## config.mk

```make
export PLATFORM = ihp-sg13g2
export DESIGN_NAME = pair_bit_dispatcher
export DESIGN_NICKNAME = d
export VERILOG_FILES = /design/src/rtl/pair_bit_dispatcher.sv
export SDC_FILE = /design/constraint.sdc
export NUM_CORES = 1
export LEC_CHECK = 0
export BUFFER_PORTS_ARGS = -buffer_cell sg13g2_buf_2
export CAP_MARGIN = 25
export CORE_MARGIN = 22
export CORE_UTILIZATION = 45
export DETAILED_ROUTE_END_ITERATION = 8
export PLACE_DENSITY_LB_ADDON = 0.25
export SYNTH_ARGS = -nofsm -noshare
export SYNTH_HDL_FRONTEND = slang
export SYNTH_SLANG_ARGS = --single-unit
```

## constraint.sdc

```tcl
create_clock -name clk -period 2.5 [get_ports clk]
set_input_delay 0.375 -clock clk [delete_from_list [all_inputs] [get_ports clk]]
set_output_delay 0.375 -clock clk [all_outputs]
set_load 0.01 [all_outputs]
```

## src/rtl/pair_bit_dispatcher.sv

```systemverilog
`default_nettype none
// ============================================================================
// Module   : pair_bit_dispatcher
// Brief    : Accepts a request vector over valid/ready and drains it two set
//            bits per beat (lowest, then second-lowest) as binary indices to a
//            dual-issue consumer. Counts fully drained vectors.
// Revision : 1.0 - initial release
// ============================================================================
module pair_bit_dispatcher #(
    parameter int WIDTH = 12,
    parameter int IDX_W = $clog2(WIDTH),
    parameter int CNT_W = 8
) (
    input  logic             clk,
    input  logic             reset,
    input  logic             vec_valid_i,
    output logic             vec_ready_o,
    input  logic [WIDTH-1:0] vec_i,
    output logic             disp_valid_o,
    input  logic             disp_ready_i,
    output logic [IDX_W-1:0] idx0_o,
    output logic [IDX_W-1:0] idx1_o,
    output logic             idx1_vld_o,
    output logic             last_o,
    output logic [CNT_W-1:0] done_cnt_o
);

    typedef enum logic [0:0] {
        S_IDLE     = 1'b0,
        S_DISPATCH = 1'b1
    } state_t;

    localparam logic [WIDTH-1:0] C_VEC_ONE = WIDTH'(1);
    localparam logic [CNT_W-1:0] C_CNT_ONE = CNT_W'(1);

    state_t             r_state;
    state_t             w_state_nxt;
    logic [WIDTH-1:0]   r_pending;
    logic [WIDTH-1:0]   w_pending_nxt;
    logic [CNT_W-1:0]   r_done_cnt;
    logic [CNT_W-1:0]   w_done_cnt_nxt;

    logic [WIDTH-1:0]   w_first;
    logic [WIDTH-1:0]   w_rest;
    logic [WIDTH-1:0]   w_second;
    logic [WIDTH-1:0]   w_remain;
    logic [IDX_W-1:0]   w_idx0;
    logic [IDX_W-1:0]   w_idx1;
    logic               w_is_last;

    // Isolate the two lowest set bits of the pending vector as one-hot masks
    // (x & -x keeps only the lowest set bit) and what remains after this beat.
    always_comb begin
        w_first   = r_pending & (~r_pending + C_VEC_ONE);
        w_rest    = r_pending & ~w_first;
        w_second  = w_rest & (~w_rest + C_VEC_ONE);
        w_remain  = w_rest & ~w_second;
        w_is_last = (w_remain == '0);
    end

    // Binary-encode the two one-hot masks; an all-zero mask encodes to 0.
    always_comb begin
        w_idx0 = '0;
        w_idx1 = '0;
        for (int i = 0; i < WIDTH; i++) begin
            if (w_first[i]) begin
                w_idx0 = IDX_W'(i);
            end
            if (w_second[i]) begin
                w_idx1 = IDX_W'(i);
            end
        end
    end

    // Next-state and output decode; outputs depend only on registered state
    // and pending, so no input ever reaches an output combinationally.
    always_comb begin
        w_state_nxt    = r_state;
        w_pending_nxt  = r_pending;
        w_done_cnt_nxt = r_done_cnt;
        vec_ready_o    = 1'b0;
        disp_valid_o   = 1'b0;
        idx0_o         = '0;
        idx1_o         = '0;
        idx1_vld_o     = 1'b0;
        last_o         = 1'b0;

        case (r_state)
            S_IDLE: begin
                vec_ready_o = 1'b1;
                // An all-zero vector has nothing to dispatch and is dropped.
                if (vec_valid_i && (vec_i != '0)) begin
                    w_pending_nxt = vec_i;
                    w_state_nxt   = S_DISPATCH;
                end
            end

            S_DISPATCH: begin
                disp_valid_o = 1'b1;
                idx0_o       = w_idx0;
                idx1_vld_o   = (w_second != '0);
                idx1_o       = (w_second != '0) ? w_idx1 : '0;
                last_o       = w_is_last;
                if (disp_ready_i) begin
                    w_pending_nxt = w_remain;
                    if (w_is_last) begin
                        w_state_nxt    = S_IDLE;
                        w_done_cnt_nxt = r_done_cnt + C_CNT_ONE;
                    end
                end
            end

            default: begin
                w_state_nxt   = S_IDLE;
                w_pending_nxt = '0;
            end
        endcase
    end

    // FSM state register.
    always_ff @(posedge clk) begin
        if (reset) begin
            r_state <= S_IDLE;
        end else begin
            r_state <= w_state_nxt;
        end
    end

    // Pending-bit vector and drained-vector counter; reset discards any
    // partially dispatched vector.
    always_ff @(posedge clk) begin
        if (reset) begin
            r_pending  <= '0;
            r_done_cnt <= '0;
        end else begin
            r_pending  <= w_pending_nxt;
            r_done_cnt <= w_done_cnt_nxt;
        end
    end

    assign done_cnt_o = r_done_cnt;

endmodule
`default_nettype wire
```

[Word level (Yosys, flattened, before mapping)]
Index checks and enable logic that the tools add are counted.
Storage, ports and cells
  flip-flop bits (word level): 21
  word-level logic and storage cells: 59
  bits in read-only memories: 0
  bits of input ports: 16
  memories kept: 0
  memory bits (writable): 0
  bits in latches: 0
Cells by class
  bitwise operators: 9
  equal/unequal tests: 2
  multiplexer cells: 36
  reductions and logical operators: 6
  add/subtract/negate cells: 3
  divide/modulo/power cells: 0
  magnitude comparators: 0
  shifts and indexed selects: 0
  multipliers: 0
Operators by type and width (count)
  $mux 4: 23
  $and 12x12->12: 4
  $not 12->12: 4
  $add 12x1->12 const B: 2
  $mux 12: 2
  $pmux 12 s2: 1
  $reduce_bool 12->1: 2
  $logic_not 12->1: 1
  $mux 1: 9
  $add 8x1->8 const B: 1
  $ne 2x2->1 const B: 2
  $reduce_and 3->1: 1
  $pmux 1 s2: 1
  $reduce_and 2->1: 1
  $logic_and 1x1->1: 1
  $not 1->1: 1

[Longest topological paths before layout]
Gate-level depths: netlist of the first run.
  word-level depth: 21
  depth in mapped cells: 10
  depth with buffers taken out: 7

[Worst setup path after synthesis of the first run]
OpenSTA, ideal clock, no wires.
  kind: flip-flop to output port
  start point: reg r_pending[0]
  end point: out last_o
  required time: 2.125 ns
  cell stages (with the launch flop): 10
  data arrival time: 1.220 ns
  setup slack: 0.905 ns
  path through: dfrbpq_1 > buf_4 > nor4_2 > buf_2 > o21ai_1 > nand2_1 > a221oi_1 > nand3b_1 > buf_4 > nor3_1
Between the ends
  longest elaborated chain between the ends: 12
Ends and longest elaborated chain
  from (decl): RTL line 38  | logic [WIDTH-1:0] r_pending;
  from (signal assigned): RTL line 136  | r_pending <= w_pending_nxt;
  $not 12->12: RTL line 54  | w_first = r_pending & (~r_pending + C_VEC_ONE);
  $add 12x1->12: RTL line 54
  $and 12x12->12: RTL line 54
  $not 12->12: RTL line 55  | w_rest = r_pending & ~w_first;
  $and 12x12->12 *: RTL line 55
  $not 12->12: RTL line 56  | w_second = w_rest & (~w_rest + C_VEC_ONE);
  $add 12x1->12: RTL line 56
  $and 12x12->12: RTL line 56
  $not 12->12: RTL line 57  | w_remain = w_rest & ~w_second;
  $and 12x12->12 *: RTL line 57
  $logic_not 12->1 *: RTL line 58  | w_is_last = (w_remain == '0);
  $mux 1 *: RTL line 88  | case (r_state)
  to (decl): RTL line 24  | output logic last_o,
Mark *: on every way between the ends. The rest lies on a longest branch, timed or not.

[Worst setup path after layout of the first run]
  start point: reg r_pending[6]
  end point: out last_o
The elaborated chain is that of the path after synthesis.

==> results.md, run 1 <==
* Status: finished, final reports clean
* GRT overflow at 0
* Worst setup SP type: register
* Total leakage power at around 240 nW
* Psw at about 0.00023 W
* FMAX at about 480 MHz
* RSZ-0062 raised after global routing: no
* TritonCTS clock tree: built
* Setup Fix Bufs, Post-CTS at 0
* Unique cell type count in the Yosys netlist at 29
* DRC violations left at 0
* Core ar. at roughly 7700 µm²
* Vias in the first global route at 2077
* Arr. time, crit path at about 1.7 ns
* Nature of the critical path endpoint: output port
* Final setup viols at 0
* Worst R2R End: done_cnt_o[0]
* Origin of the worst setup path: r_pending[6]
* Metal2 Use GR at around 16%
* Post-route cell area at 4110 µm²
* Avg Cell Area, Syn at between 10 and 15 µm²
* XOR/XNOR share of the synthesized area at about 1.2%
* Final Hold Fails at 0
* Fin Hold WS at about 0.34 ns
* PD cells at around 210 nW/µm²
* Worst hold-check path type: register to register
* # Taps at 0
* Diodes inserted at 0
* DRT Wirelength at 7830 µm
* Clk slew on worst S/H paths at around 0.050 ns
* Pre-CTS setup slack at between 0.5 and 0.6 ns
* Post-Syn Area at about 3600 µm²
* # rows at 23
* Metal3 GRT Util at under 10%
* Sequential power share at 55.9%
* Crit path depth at 7
* Multi-input gate area at 2260 µm²
* I/O Buffers at 35
* Post-synthesis mux area share at ~5.6%
* Clock buffer depth at 2
* Die X at around 130 µm
* CTS root buf: buf_4
* Max-cap violations at 0
* Critical path class: register to output port
* Die Y at about 130 µm
* Worst setup path endpoint: last_o
* Per-cell routed wire length at 22.7 µm
* GRT Total Usage at ~6%
* Share of cells above drive strength 1 at approximately 16%
* Num CTS Buffers at 5
* Combinational share of power at between 20% and 30%
* Nets at 360
* Metal4 Resource Use GR at 0%
* R2R cell count at 9
* Dominant synthesized flop cell: dfrbpq_1
* Initial Utilization at 46.4%
* Post-CTS sizing at 0
* Slew Viols, Final at 0
* Initial antenna violation count at 0
* Largest family of logic cells by synthesized area: simple AND/OR/NAND/NOR gates
* Register area at 1030 µm²
* CTS Hold Bufs at 0
* Fin crit period at 2.10 ns
* Vias/cell at ~6.2
* Slowest-stage cell, CP: nor4_2
* Slowest stage delay, CP at ~0.36 ns
* Commonest non-fill, non-tap cell in the layout: buf_2
* Final WS setup at a little over 0.4 ns
* Clk pwr share at between 15 and 20%
* First-pass DRT Iterations at 4
* CP delay by family, top: simple AND/OR/NAND/NOR gates
* Pin count of the biggest net entering global routing at 9
* Skew final at a little over 0.006 ns
* Area grow syn2layout at 14.7%
* Cell Area, Placed at 4020 µm²
* Ys Warns at 1
* IO Count at 36
* Final RePlAce weighted congestion at slightly above 0.5
* Simple-gate share of the synthesized area at a little over a third
* Die area at roughly 18000 µm²
* CP Cell Sequence: nor4_2 > nand2_2 > nand3_1 > and4_1 > nand3b_1 > nor3_1 > buf_2
* DRT iter0 DRCs at 89
* Power Internal at roughly 0.00063 W
* Layout fillers at 475
* Reg2Reg Setup Slack at 0.52 ns
* Final setup TNS at 0 ns
* Sequential fraction of the synthesis area at 28.7%
* Peak VDD IR at between 3 and 4 mV
* Latest clock arrival within the worst-skew pair at between 0.15 and 0.2 ns
* Synthesized flop and latch total at 21
* Tcrit/Tclk final at 83.8%
* CP Max Fanout at 8
* Remaining antenna violation count after routing at 0
* Final HPWL DP at between 6000 and 7000 µm
* Actual slew at the worst max-slew pin at 0.382 ns
* Vias at between 2k and 2.5k
* Most frequent cells in the layout: 36 x buf_2, 32 x nor2_1, 30 x a21oi_1, 29 x o21ai_1
* Complex-gate fraction of the synthesized area at 20.2%
* Htree depth at 2
* Max-fanout violation count at 0
* Buf+Inv Stages, Crit Path at 1
* Sw Share at a little over a quarter
* Post-Syn Instances at 280
* First-pass GRT wire length at about 13000 µm
* Rel. slew slack at a little over four fifths
* R2r startpoint: r_pending[1]
* Clk sinks at 21
* Critical path required time at between 2 and 2.5 ns
* GRT Max-Usage Layer: Metal2
[how the worst min path moves through the flow]
stage	startpoint	cells after the start	endpoint	slack, ns
final	r_pending[11]	2	r_pending[11]	0.34
after global routing	vec_i[3]	3	r_pending[3]	0.36
after CTS	r_pending[11]	2	r_pending[11]	0.34
after detailed placement	r_pending[11]	2	r_pending[11]	0.33
after global placement	r_pending[11]	2	r_pending[11]	0.33
after floorplan	r_pending[9]	2	r_pending[9]	0.33
[worst register-to-register path: stages (launching register included)]
cell and delay (ns):
dfrbpq_1 0.24, nor4_2 0.35, buf_1 0.21, a21oi_1 0.09, o21ai_1 0.11, nand3_1 0.12
and4_1 0.13, buf_1 0.21, nor4_2 0.22, mux2_1 0.19
[layout make-up]
| cell class | instances | area share, % |
|---|---|---|
| clock buffers | 5 | 1.77 |
| inverters | 12 | 1.59 |
| tie cells | 21 | 3.71 |
| multi-input cells | 221 | 54.9 |
| repair buffers | 62 | 12.5 |
| clock inverters | 3 | 0.398 |
| flip-flops and latches | 21 | 25.0 |
[cell families after synthesis]
group	after synthesis
AO/OA/AOI/OAI	74
XOR/XNOR	3
buffers and inverters	37
flip-flops	21
multiplexers	11
other	1
AND/OR/NAND/NOR	133
[layer usage]
layer   wire length (µm)  up-vias
Metal5                 0        -
Metal4               252        0
Metal3              3530       48
Metal2              4040      963
Metal1                 -     1111
[power groups by stage]
stage,Sequential [W],Combinational [W],Clock (W)
final,0.000485,0.000225,0.000157
after global routing,0.000486,0.000251,0.000174
after CTS,0.000484,0.000223,0.000161
after detailed placement,0.000490,0.000222,0
after global placement,0.000490,0.000221,0
after floorplan,0.000483,0.000169,0
[stage by stage]
step           utilization (%)  total power, W  instances
6_report                  53.2        0.000867        345
5_1_grt                   53.2        0.000911        345
4_1_cts                   53.2        0.000868        345
3_5_place_dp              52.1        0.000713        337
3_3_place_gp              52.1        0.000711        337
2_1_floorplan                -        0.000651        300
[Yosys cell counts, types with 4 or more instances]
master | count | area share (%)
nand4_1 | 4 | 1.2
nor3_1 | 8 | 2.0
buf_4 | 5 | 2.0
nor2b_1 | 10 | 2.5
a21oi_1 | 30 | 7.6
nand3b_1 | 4 | 1.4
dfrbpq_1 | 21 | 29
a22oi_1 | 6 | 1.8
inv_1 | 12 | 1.8
nor4_2 | 10 | 6.1
nand2_1 | 26 | 5.3
nor2_1 | 32 | 6.5
o21ai_1 | 29 | 7.3
mux2_1 | 11 | 5.6
nand3_1 | 18 | 4.6
nor4_1 | 5 | 1.5
a21o_1 | 5 | 1.8
a221oi_1 | 4 | 1.6
buf_1 | 17 | 3.4
[sequential cells by signal, indices dropped and copies added, names as in the netlist]
| name | cells |
|---|---|
| r_state | 1 |
| done_cnt_o | 8 |
| r_pending | 12 |
Power figures use the tool's default switching activity.
==> inputs of run 2 (changes only) <==
clock period = 1.8 ns   (was 2.5 ns; I/O delays follow)
==> run 2 against run 1 <==
Compared with the run above:
- clock skew decreased by 0.0046 ns
- clock power increased by 33%
- total power increased by 44%
- sequential power increased by 39%
- critical path depth increased by 2
- register-to-register slack got worse by 0.43 ns
- global-route usage increased by 0.29 points
- sequential cell count unchanged
- first-iteration DRC count increased by 39%
- critical path type unchanged
- critical endpoint unchanged
- highest routed layer unchanged
==> results.md, run 2 (synthesis gave the netlist of run 1 again) <==
* Status: finished, final reports clean (unchanged)
* Slew Viols, Final at 0 (unchanged)
* GRT Total Usage at 6.46% (was 6.16%)
* CTS root buf: buf_4 (unchanged)
* Nets at 386 (was 360)
* Pin count of the biggest net entering global routing at 9 (unchanged)
* DRC violations left at 0 (unchanged)
* Fin Hold WS at 0.260 ns (was 0.340 ns)
* Clock buffer depth at 2 (unchanged)
* Vias/cell at 6.01 (was 6.15)
* TritonCTS clock tree: built (unchanged)
* Largest register by flop count: r_pending (unchanged)
* Min-Delay Path Depth at 2 (unchanged)
* DRT iter0 DRCs at 124 (was 89)
* Final setup viols at 0 (unchanged)
* Worst R2R End: done_cnt_o[0] (unchanged)
* IO Count at 36 (unchanged)
* Reg2Reg Setup Slack at 0.09 ns (was 0.52 ns)
* Max-cap violations at 0 (unchanged)
* Final core occ at 57.2% (was 53.2%)
* Skew final at 0.00151 ns (was 0.00606 ns)
* Clk sinks at 21 (unchanged)
* Final Hold Fails at 0 (unchanged)
* CP Cell Sequence: nor4_2 > buf_2 > nand3_1 > o21ai_1 > a221oi_1 > nand3b_1 > buf_1 > nor3_2 > buf_2 (was nor4_2 > nand2_2 > nand3_1 > and4_1 > nand3b_1 > nor3_1 > buf_2)
* Arr. time, crit path at 1.46 ns (was 1.72 ns)
* FMAX at 577 MHz
* Tcrit/Tclk final at approximately 96%
* Startpoint of the worst hold path: reset (was r_pending[11])
* Die Y at 133 µm (unchanged)
* CP Max Fanout at 3 (was 8)
* Slowest-stage cell, CP: nor4_2 (unchanged)
* Worst hold-check path type: input port to register (was register to register)
* Worst setup SP type: register (unchanged)
* CTS Hold Bufs at 0 (unchanged)
* Final RePlAce weighted congestion at 0.527 (was 0.520)
* Clk slew on worst S/H paths at 0.04 ns (was 0.05 ns)
* First-pass DRT Iterations at 4 (unchanged)
* GRT overflow at 0 (unchanged)
* First-pass GRT wire length at 13400 µm (was 12700 µm)
* Final setup TNS at 0 ns (unchanged)
* Num CTS Buffers at 5 (unchanged)
* R2R cell count at 10 (was 9)
* Remaining antenna violation count after routing at 0 (unchanged)
* Hold endpoint: r_pending[9] (was r_pending[11])
* Critical path required time at 1.53 ns (was 2.12 ns)
* Diodes inserted at 0 (unchanged)
* Final HPWL DP at 6720 µm (was 6330 µm)
* Power consumption at 0.00125 W (was 0.000867 W)
* Latest clock arrival within the worst-skew pair at 0.19 ns (about the same)
* Share of cells above drive strength 1 at 22.4% (was 15.7%)
* # Taps at 0 (unchanged)
* Vias in the first global route at 2236 (was 2077)
* Initial Utilization at 46.4% (unchanged)
* Actual slew at the worst max-slew pin at 0.241 ns (was 0.382 ns)
* Critical path class: register to output port (unchanged)
* Most frequent cells in the layout: 45 x buf_2, 39 x buf_1, 29 x nor2_1, 29 x o21ai_1, 29 x a21oi_1 (was 36 x buf_2, 32 x nor2_1, 30 x a21oi_1, 29 x o21ai_1)
* I/O Buffers at 35 (unchanged)
* Die X at 133 µm (unchanged)
* PD cells at 284 nW/µm² (was 211 nW/µm²)
* Vias at 2228 (was 2122)
* Max-fanout violation count at 0 (unchanged)
* Nature of the critical path endpoint: output port (unchanged)
* Per-cell routed wire length at 22.3 µm (was 22.7 µm)
* Final WS setup at 0.0682 ns (was 0.404 ns)
* Htree depth at 2 (unchanged)
* Peak VDD IR at 3.86 mV (was 3.22 mV)
* Fin crit period at between 1.5 and 2 ns
* Crit path top cell by count: buf_2
* R2r startpoint: r_pending[5] (was r_pending[1])
* Slowest stage delay, CP at 0.22 ns (was 0.36 ns)
* DRT Wirelength at 8280 µm (was 7830 µm)
* Max reg flops at 12 (unchanged)
* Initial antenna violation count at 0 (unchanged)
* Rel. slew slack at 90.4% (was 84.8%)
* Pre-CTS setup slack at 0.0405 ns (was 0.554 ns)
* Core ar. at 7720 µm² (unchanged)
* Die area at 17700 µm² (unchanged)
* Commonest non-fill, non-tap cell in the layout: buf_2 (unchanged)
* # rows at 23 (unchanged)
* Total leakage power at 223 nW (was 239 nW)
* Area grow syn2layout at 23.3% (was 14.7%)
[run 2: cell count changes in the layout (fill, tap and decap cells not counted), sizes merged]
cell  change
buf      +26
[run 2: through the flow]
step	instances	cell area [µm²]
floorplan	300	3730
global placement	353	4170
detailed placement	353	4170
CTS	363	4270
global route	371	4420
finish	371	4420
[run 2: per-layer routing]
metal	part of all wire, %	wire length (µm)	track usage, %
Metal2	54	4500	16.9
Metal3	43	3570	9.76
Metal4	2.5	203	0.0792
Metal5	0	0	0
[run 2: area by class of cell]
cell class	instances	area (µm²)
timing repair buffer	88	767
multi-input combinational	221	2300
fill	458	3300
sequential	21	1040
clock buffer	5	72.6
tie	21	152
inverter	12	67.1
clock inverter	3	16.3
[run 2: what timing repair did]
action                     4_1_cts  5_1_grt
pin swaps                        0       10
setup buffers                    2        8
setup endpoints to repair        1       14
resized for setup                0       25
[run 2: how the worst max path moves through the flow]
stage / from / to / slack (ns)
CTS: r_pending[0] / last_o / 0.02
detailed placement: r_pending[0] / done_cnt_o[1] / 0.04
floorplan: r_pending[0] / done_cnt_o[0] / 0.29
finish: r_pending[5] / last_o / 0.07
global placement: r_pending[4] / done_cnt_o[1] / 0.07
global route: r_pending[5] / last_o / -0.02
[run 2: power breakdown]
part | switching [W] | internal (W)
sequential | 0.0000148 | 0.000657
clock | 0.000101 | 0.000107
combinational | 0.000216 | 0.000156
[run 2: worst max-delay path: cells and delay by family, from the launching register on]
| kind | cells | cell delay, ns |
|---|---|---|
| AND/OR/NAND/NOR | 4 | 0.57 |
| AO/OA/AOI/OAI | 2 | 0.17 |
| buffers and inverters | 3 | 0.35 |
| flip-flops | 1 | 0.19 |
==> inputs of run 3 (changes only) <==
ABC_AREA = 1   (was unset)
CTS_CLUSTER_SIZE = 4   (was unset)
==> run 3 against run 2 <==
Compared with the run above:
- the run now ends with negative setup slack unresolved
- combinational power grew 37%
- die area fell by 12%
- utilization up 5.6 points
- critical path depth rose by 6
- non-clock buffer count increased by 10
- cell area decreased by 9.0%
- register-to-register slack got worse by 0.11 ns
- cell count down 1.1%
- worst hold slack improved by 0.0088 ns
- critical endpoint unchanged
==> results.md, run 3 <==
* Critical path class: register to output port (unchanged)
* First-pass GRT wire length at 11500 µm (was 13400 µm)
* Synthesized flop and latch total at 21 (unchanged)
* Arr. time, crit path at 1.59 ns (was 1.46 ns)
* Worst hold-check path type: input port to register (unchanged)
* GRT overflow at 0 (unchanged)
* GRT Total Usage at 6.42% (was 6.46%)
* Nets at 382 (was 386)
* Slew Viols, Final at 0 (unchanged)
* Sw Share at 29.6% (was 26.5%)
* RSZ-0062 raised after global routing: yes
* Clk slew on worst S/H paths at 0.04 ns (about the same)
* FMAX at 537 MHz (was 577 MHz)
* # rows at 21 (was 23)
* Reg2Reg Setup Slack at -0.02 ns (was 0.09 ns)
* Num CTS Buffers at 5 (unchanged)
* Remaining antenna violation count after routing at 0 (unchanged)
* Layout fillers at 363 (was 458)
* CTS root buf: buf_4 (unchanged)
* Core ar. at 6400 µm² (was 7720 µm²)
* Post-Syn Instances at 247 (was 280)
* Worst setup path endpoint: last_o (unchanged)
* DRT Wirelength at 7600 µm (was 8280 µm)
* Unique cell type count in the Yosys netlist at 22 (was 29)
* Per-cell routed wire length at 20.7 µm (was 22.3 µm)
* Nature of the critical path endpoint: output port (unchanged)
* # Taps at 0 (unchanged)
* Tcrit/Tclk final at 104% (was 96.2%)
* Actual slew at the worst max-slew pin at 0.237 ns (was 0.241 ns)
* Die X at 125 µm (was 133 µm)
* Sequential fraction of the synthesis area at 35.0% (was 28.7%)
* Commonest non-fill, non-tap cell in the layout: buf_1 (was buf_2)
* Critical path required time at 1.53 ns (about the same)
* Synth cell count leaders: 50 x nand2_1, 29 x nor2_1, 28 x a21oi_1 (was 32 x nor2_1, 30 x a21oi_1, 29 x o21ai_1)
* DRT Metal2 WL at 3840 µm (was 4500 µm)
* Final HPWL DP at 5560 µm (was 6720 µm)
* Initial Utilization at 45.9% (was 46.4%)
* Origin of the worst setup path: r_pending[2] (was r_pending[5])
* Max-cap violations at 0 (unchanged)
* Worst R2R End: done_cnt_o[7] (was done_cnt_o[0])
* Final setup TNS at -0.0980 ns (was 0 ns)
* Yosys top cell by area: dfrbpq_1 (unchanged)
* Failing checks: negative setup slack
* Metal3 WL post-DR at 3180 µm (was 3570 µm)
* Avg Cell Area, Syn at 11.9 µm² (was 12.8 µm²)
* Most frequent cells in the layout: 56 x buf_1, 41 x nand2_1, 40 x buf_2, 28 x a21oi_1, 27 x inv_1 (was 45 x buf_2, 39 x buf_1, 29 x nor2_1, 29 x o21ai_1, 29 x a21oi_1)
* Share of the synthesized area in the top cell type at 35.0% (was 28.7%)
* Initial antenna violation count at 0 (unchanged)
* Clk pwr share at 15.2% (was 16.7%)
* Most common cell in the synthesized netlist: nand2_1 (was nor2_1)
* Skew final at 0.00580 ns (was 0.00151 ns)
* DRT iter0 DRCs at 105 (was 124)
* TritonCTS clock tree: built (unchanged)
* Vias/cell at 5.73 (was 6.01)
* Peak VDD IR at 4.33 mV (was 3.86 mV)
* Die Y at 125 µm (was 133 µm)
* Final RePlAce weighted congestion at 0.539 (was 0.527)
* Final WS setup at -0.0635 ns (was 0.0682 ns)
* Min-Delay Path Depth at 3 (was 2)
* Worst setup SP type: register (unchanged)
* Htree depth at 2 (unchanged)
* Vias in the first global route at 1981 (was 2236)
* I/O Buffers at 35 (unchanged)
* PD cells at 354 nW/µm² (was 284 nW/µm²)
* Power consumption at 0.00142 W (was 0.00125 W)
* Status: finished, violations left (was finished, final reports clean)
* R2r startpoint: r_pending[2] (was r_pending[5])
* Combinational share of power at 35.7% (was 29.7%)
* Metal4 WL post-DR at 573 µm (was 203 µm)
* Psw at 0.000422 W (was 0.000332 W)
* Share of cells above drive strength 1 at 22.1% (was 22.4%)
* Dominant synthesized flop cell: dfrbpq_1 (unchanged)
* Die area at 15600 µm² (was 17700 µm²)
* Synth area leaders: dfrbpq_1 35%, nand2_1 12%, a21oi_1 8.6% (was dfrbpq_1 29%, a21oi_1 7.6%, o21ai_1 7.3%)
* First-pass DRT Iterations at 4 (unchanged)
* Power Internal at 0.00100 W (was 0.000920 W)
* Ys Warns at 1 (unchanged)
* Pre-CTS setup slack at 0.0253 ns (was 0.0405 ns)
* DRC violations left at 0 (unchanged)
* R2R cell count at 17 (was 10)
* Fin crit period at 1.86 ns (was 1.73 ns)
* Fin Hold WS at 0.269 ns (was 0.260 ns)
* Diodes inserted at 0 (unchanged)
* Vias at 2103 (was 2228)
* Clk sinks at 21 (unchanged)
* Total leakage power at 166 nW (was 223 nW)
* Post-Syn Area at 2940 µm² (was 3580 µm²)
* Sequential power share at 49.1% (was 53.6%)
* Final setup viols at 3 (was 0)
* Final Hold Fails at 0 (unchanged)
* Pin count of the biggest net entering global routing at 9 (unchanged)
* CP Max Fanout at 6 (was 3)
* Clock buffer depth at 2 (unchanged)
* Latest clock arrival within the worst-skew pair at 0.19 ns (about the same)
* Rel. slew slack at 90.5% (was 90.4%)
* Largest register by flop count: r_pending (unchanged)
* Area grow syn2layout at 36.8% (was 23.3%)
* Max-fanout violation count at 0 (unchanged)
* Max reg flops at 12 (unchanged)
* IO Count at 36 (unchanged)
[run 3: changes by cell type in the layout (fill, tap and decap cells not counted), sizes merged, moves of 4 or more]
cell,previous run,this run
nand2,28,53
mux2,11,0
a22oi,6,1
nand3b,4,0
nor4,15,4
o21ai,29,14
nand3,18,14
a21o,5,0
buf,93,103
inv,15,28
[run 3: kinds of logic (layout without fill, tap and decap cells)]
logic type | count (synthesis) | count (layout) | synth area share, %
simple gates | 140 | 140 | 39.8
compound gates | 52 | 52 | 17.8
buf+inv | 31 | 131 | 6.11
flops | 21 | 21 | 35.0
xor+xnor | 2 | 2 | 0.988
other cells | 1 | 21 | 0.247
[run 3: layout make-up]
| cell class | instances | area [µm²] | share of cell area, % |
|---|---|---|---|
| Timing Repair Buffer | 98 | 807 | 20.1 |
| Inverter | 25 | 138 | 3.43 |
| Clock inverter | 3 | 16.3 | 0.406 |
| Sequential cell | 21 | 1030 | 25.7 |
| Clock buffer | 5 | 72.6 | 1.81 |
| Tie cell | 21 | 152 | 3.79 |
| Multi-Input combinational cell | 194 | 1800 | 44.7 |
[run 3: worst min-delay path by stage]
stage	to	slack [ns]	startpoint
after floorplan	r_pending[11]	0.29	r_pending[11]
after global placement	done_cnt_o[4]	0.31	done_cnt_o[4]
after detailed placement	done_cnt_o[4]	0.31	done_cnt_o[4]
after CTS	r_pending[0]	0.26	vec_i[0]
after global routing	r_pending[0]	0.27	vec_i[0]
final	r_pending[0]	0.27	vec_i[0]
[run 3: repair_timing]
action                                  in CTS  in global routing
resized for setup                            6                 20
setup buffers                               30                 21
hold buffers                                 0                  0
pin swaps                                    9                 12
endpoints found under the setup margin       2                 14
[run 3: worst max-delay path, stage by stage (launching register included)]
cell and delay [ns]:
dfrbpq_2 0.22, inv_1 0.09, nand3_1 0.13, buf_4 0.12, o21ai_1 0.08, buf_2 0.10
nand2_2 0.06, nor2_2 0.08, buf_1 0.09, nand2_2 0.05, nand2_2 0.04, nand2_2 0.06
nor2_2 0.08, nand2_2 0.07, inv_2 0.05, buf_8 0.07
[run 3: per-layer routing]
layer   global-route usage [%]  vias up  share of wire [%]
Metal1                       -     1062                  -
Metal2                    16.9      941                 51
Metal3                    9.38      100                 42
Metal4                   0.395        0                7.5
Metal5                       0        -                  0
[run 3: stage by stage]
| step | instance area (µm²) | std cells | util [%] |
|---|---|---|---|
| global placement | 3490 | 314 | 54.5 |
| global route | 4020 | 367 | 62.8 |
| CTS | 3820 | 352 | 59.7 |
| detailed placement | 3490 | 314 | 54.5 |
| finish | 4020 | 367 | 62.8 |
| floorplan | 3080 | 267 | - |
[run 3: power groups by stage]
stage | clock, W | sequential [W] | combinational (W)
6_report | 0.000216 | 0.000699 | 0.000508
2_1_floorplan | 0 | 0.000703 | 0.000240
3_3_place_gp | 0 | 0.000705 | 0.000362
5_1_grt | 0.000240 | 0.000702 | 0.000560
4_1_cts | 0.000219 | 0.000699 | 0.000428
3_5_place_dp | 0 | 0.000705 | 0.000361
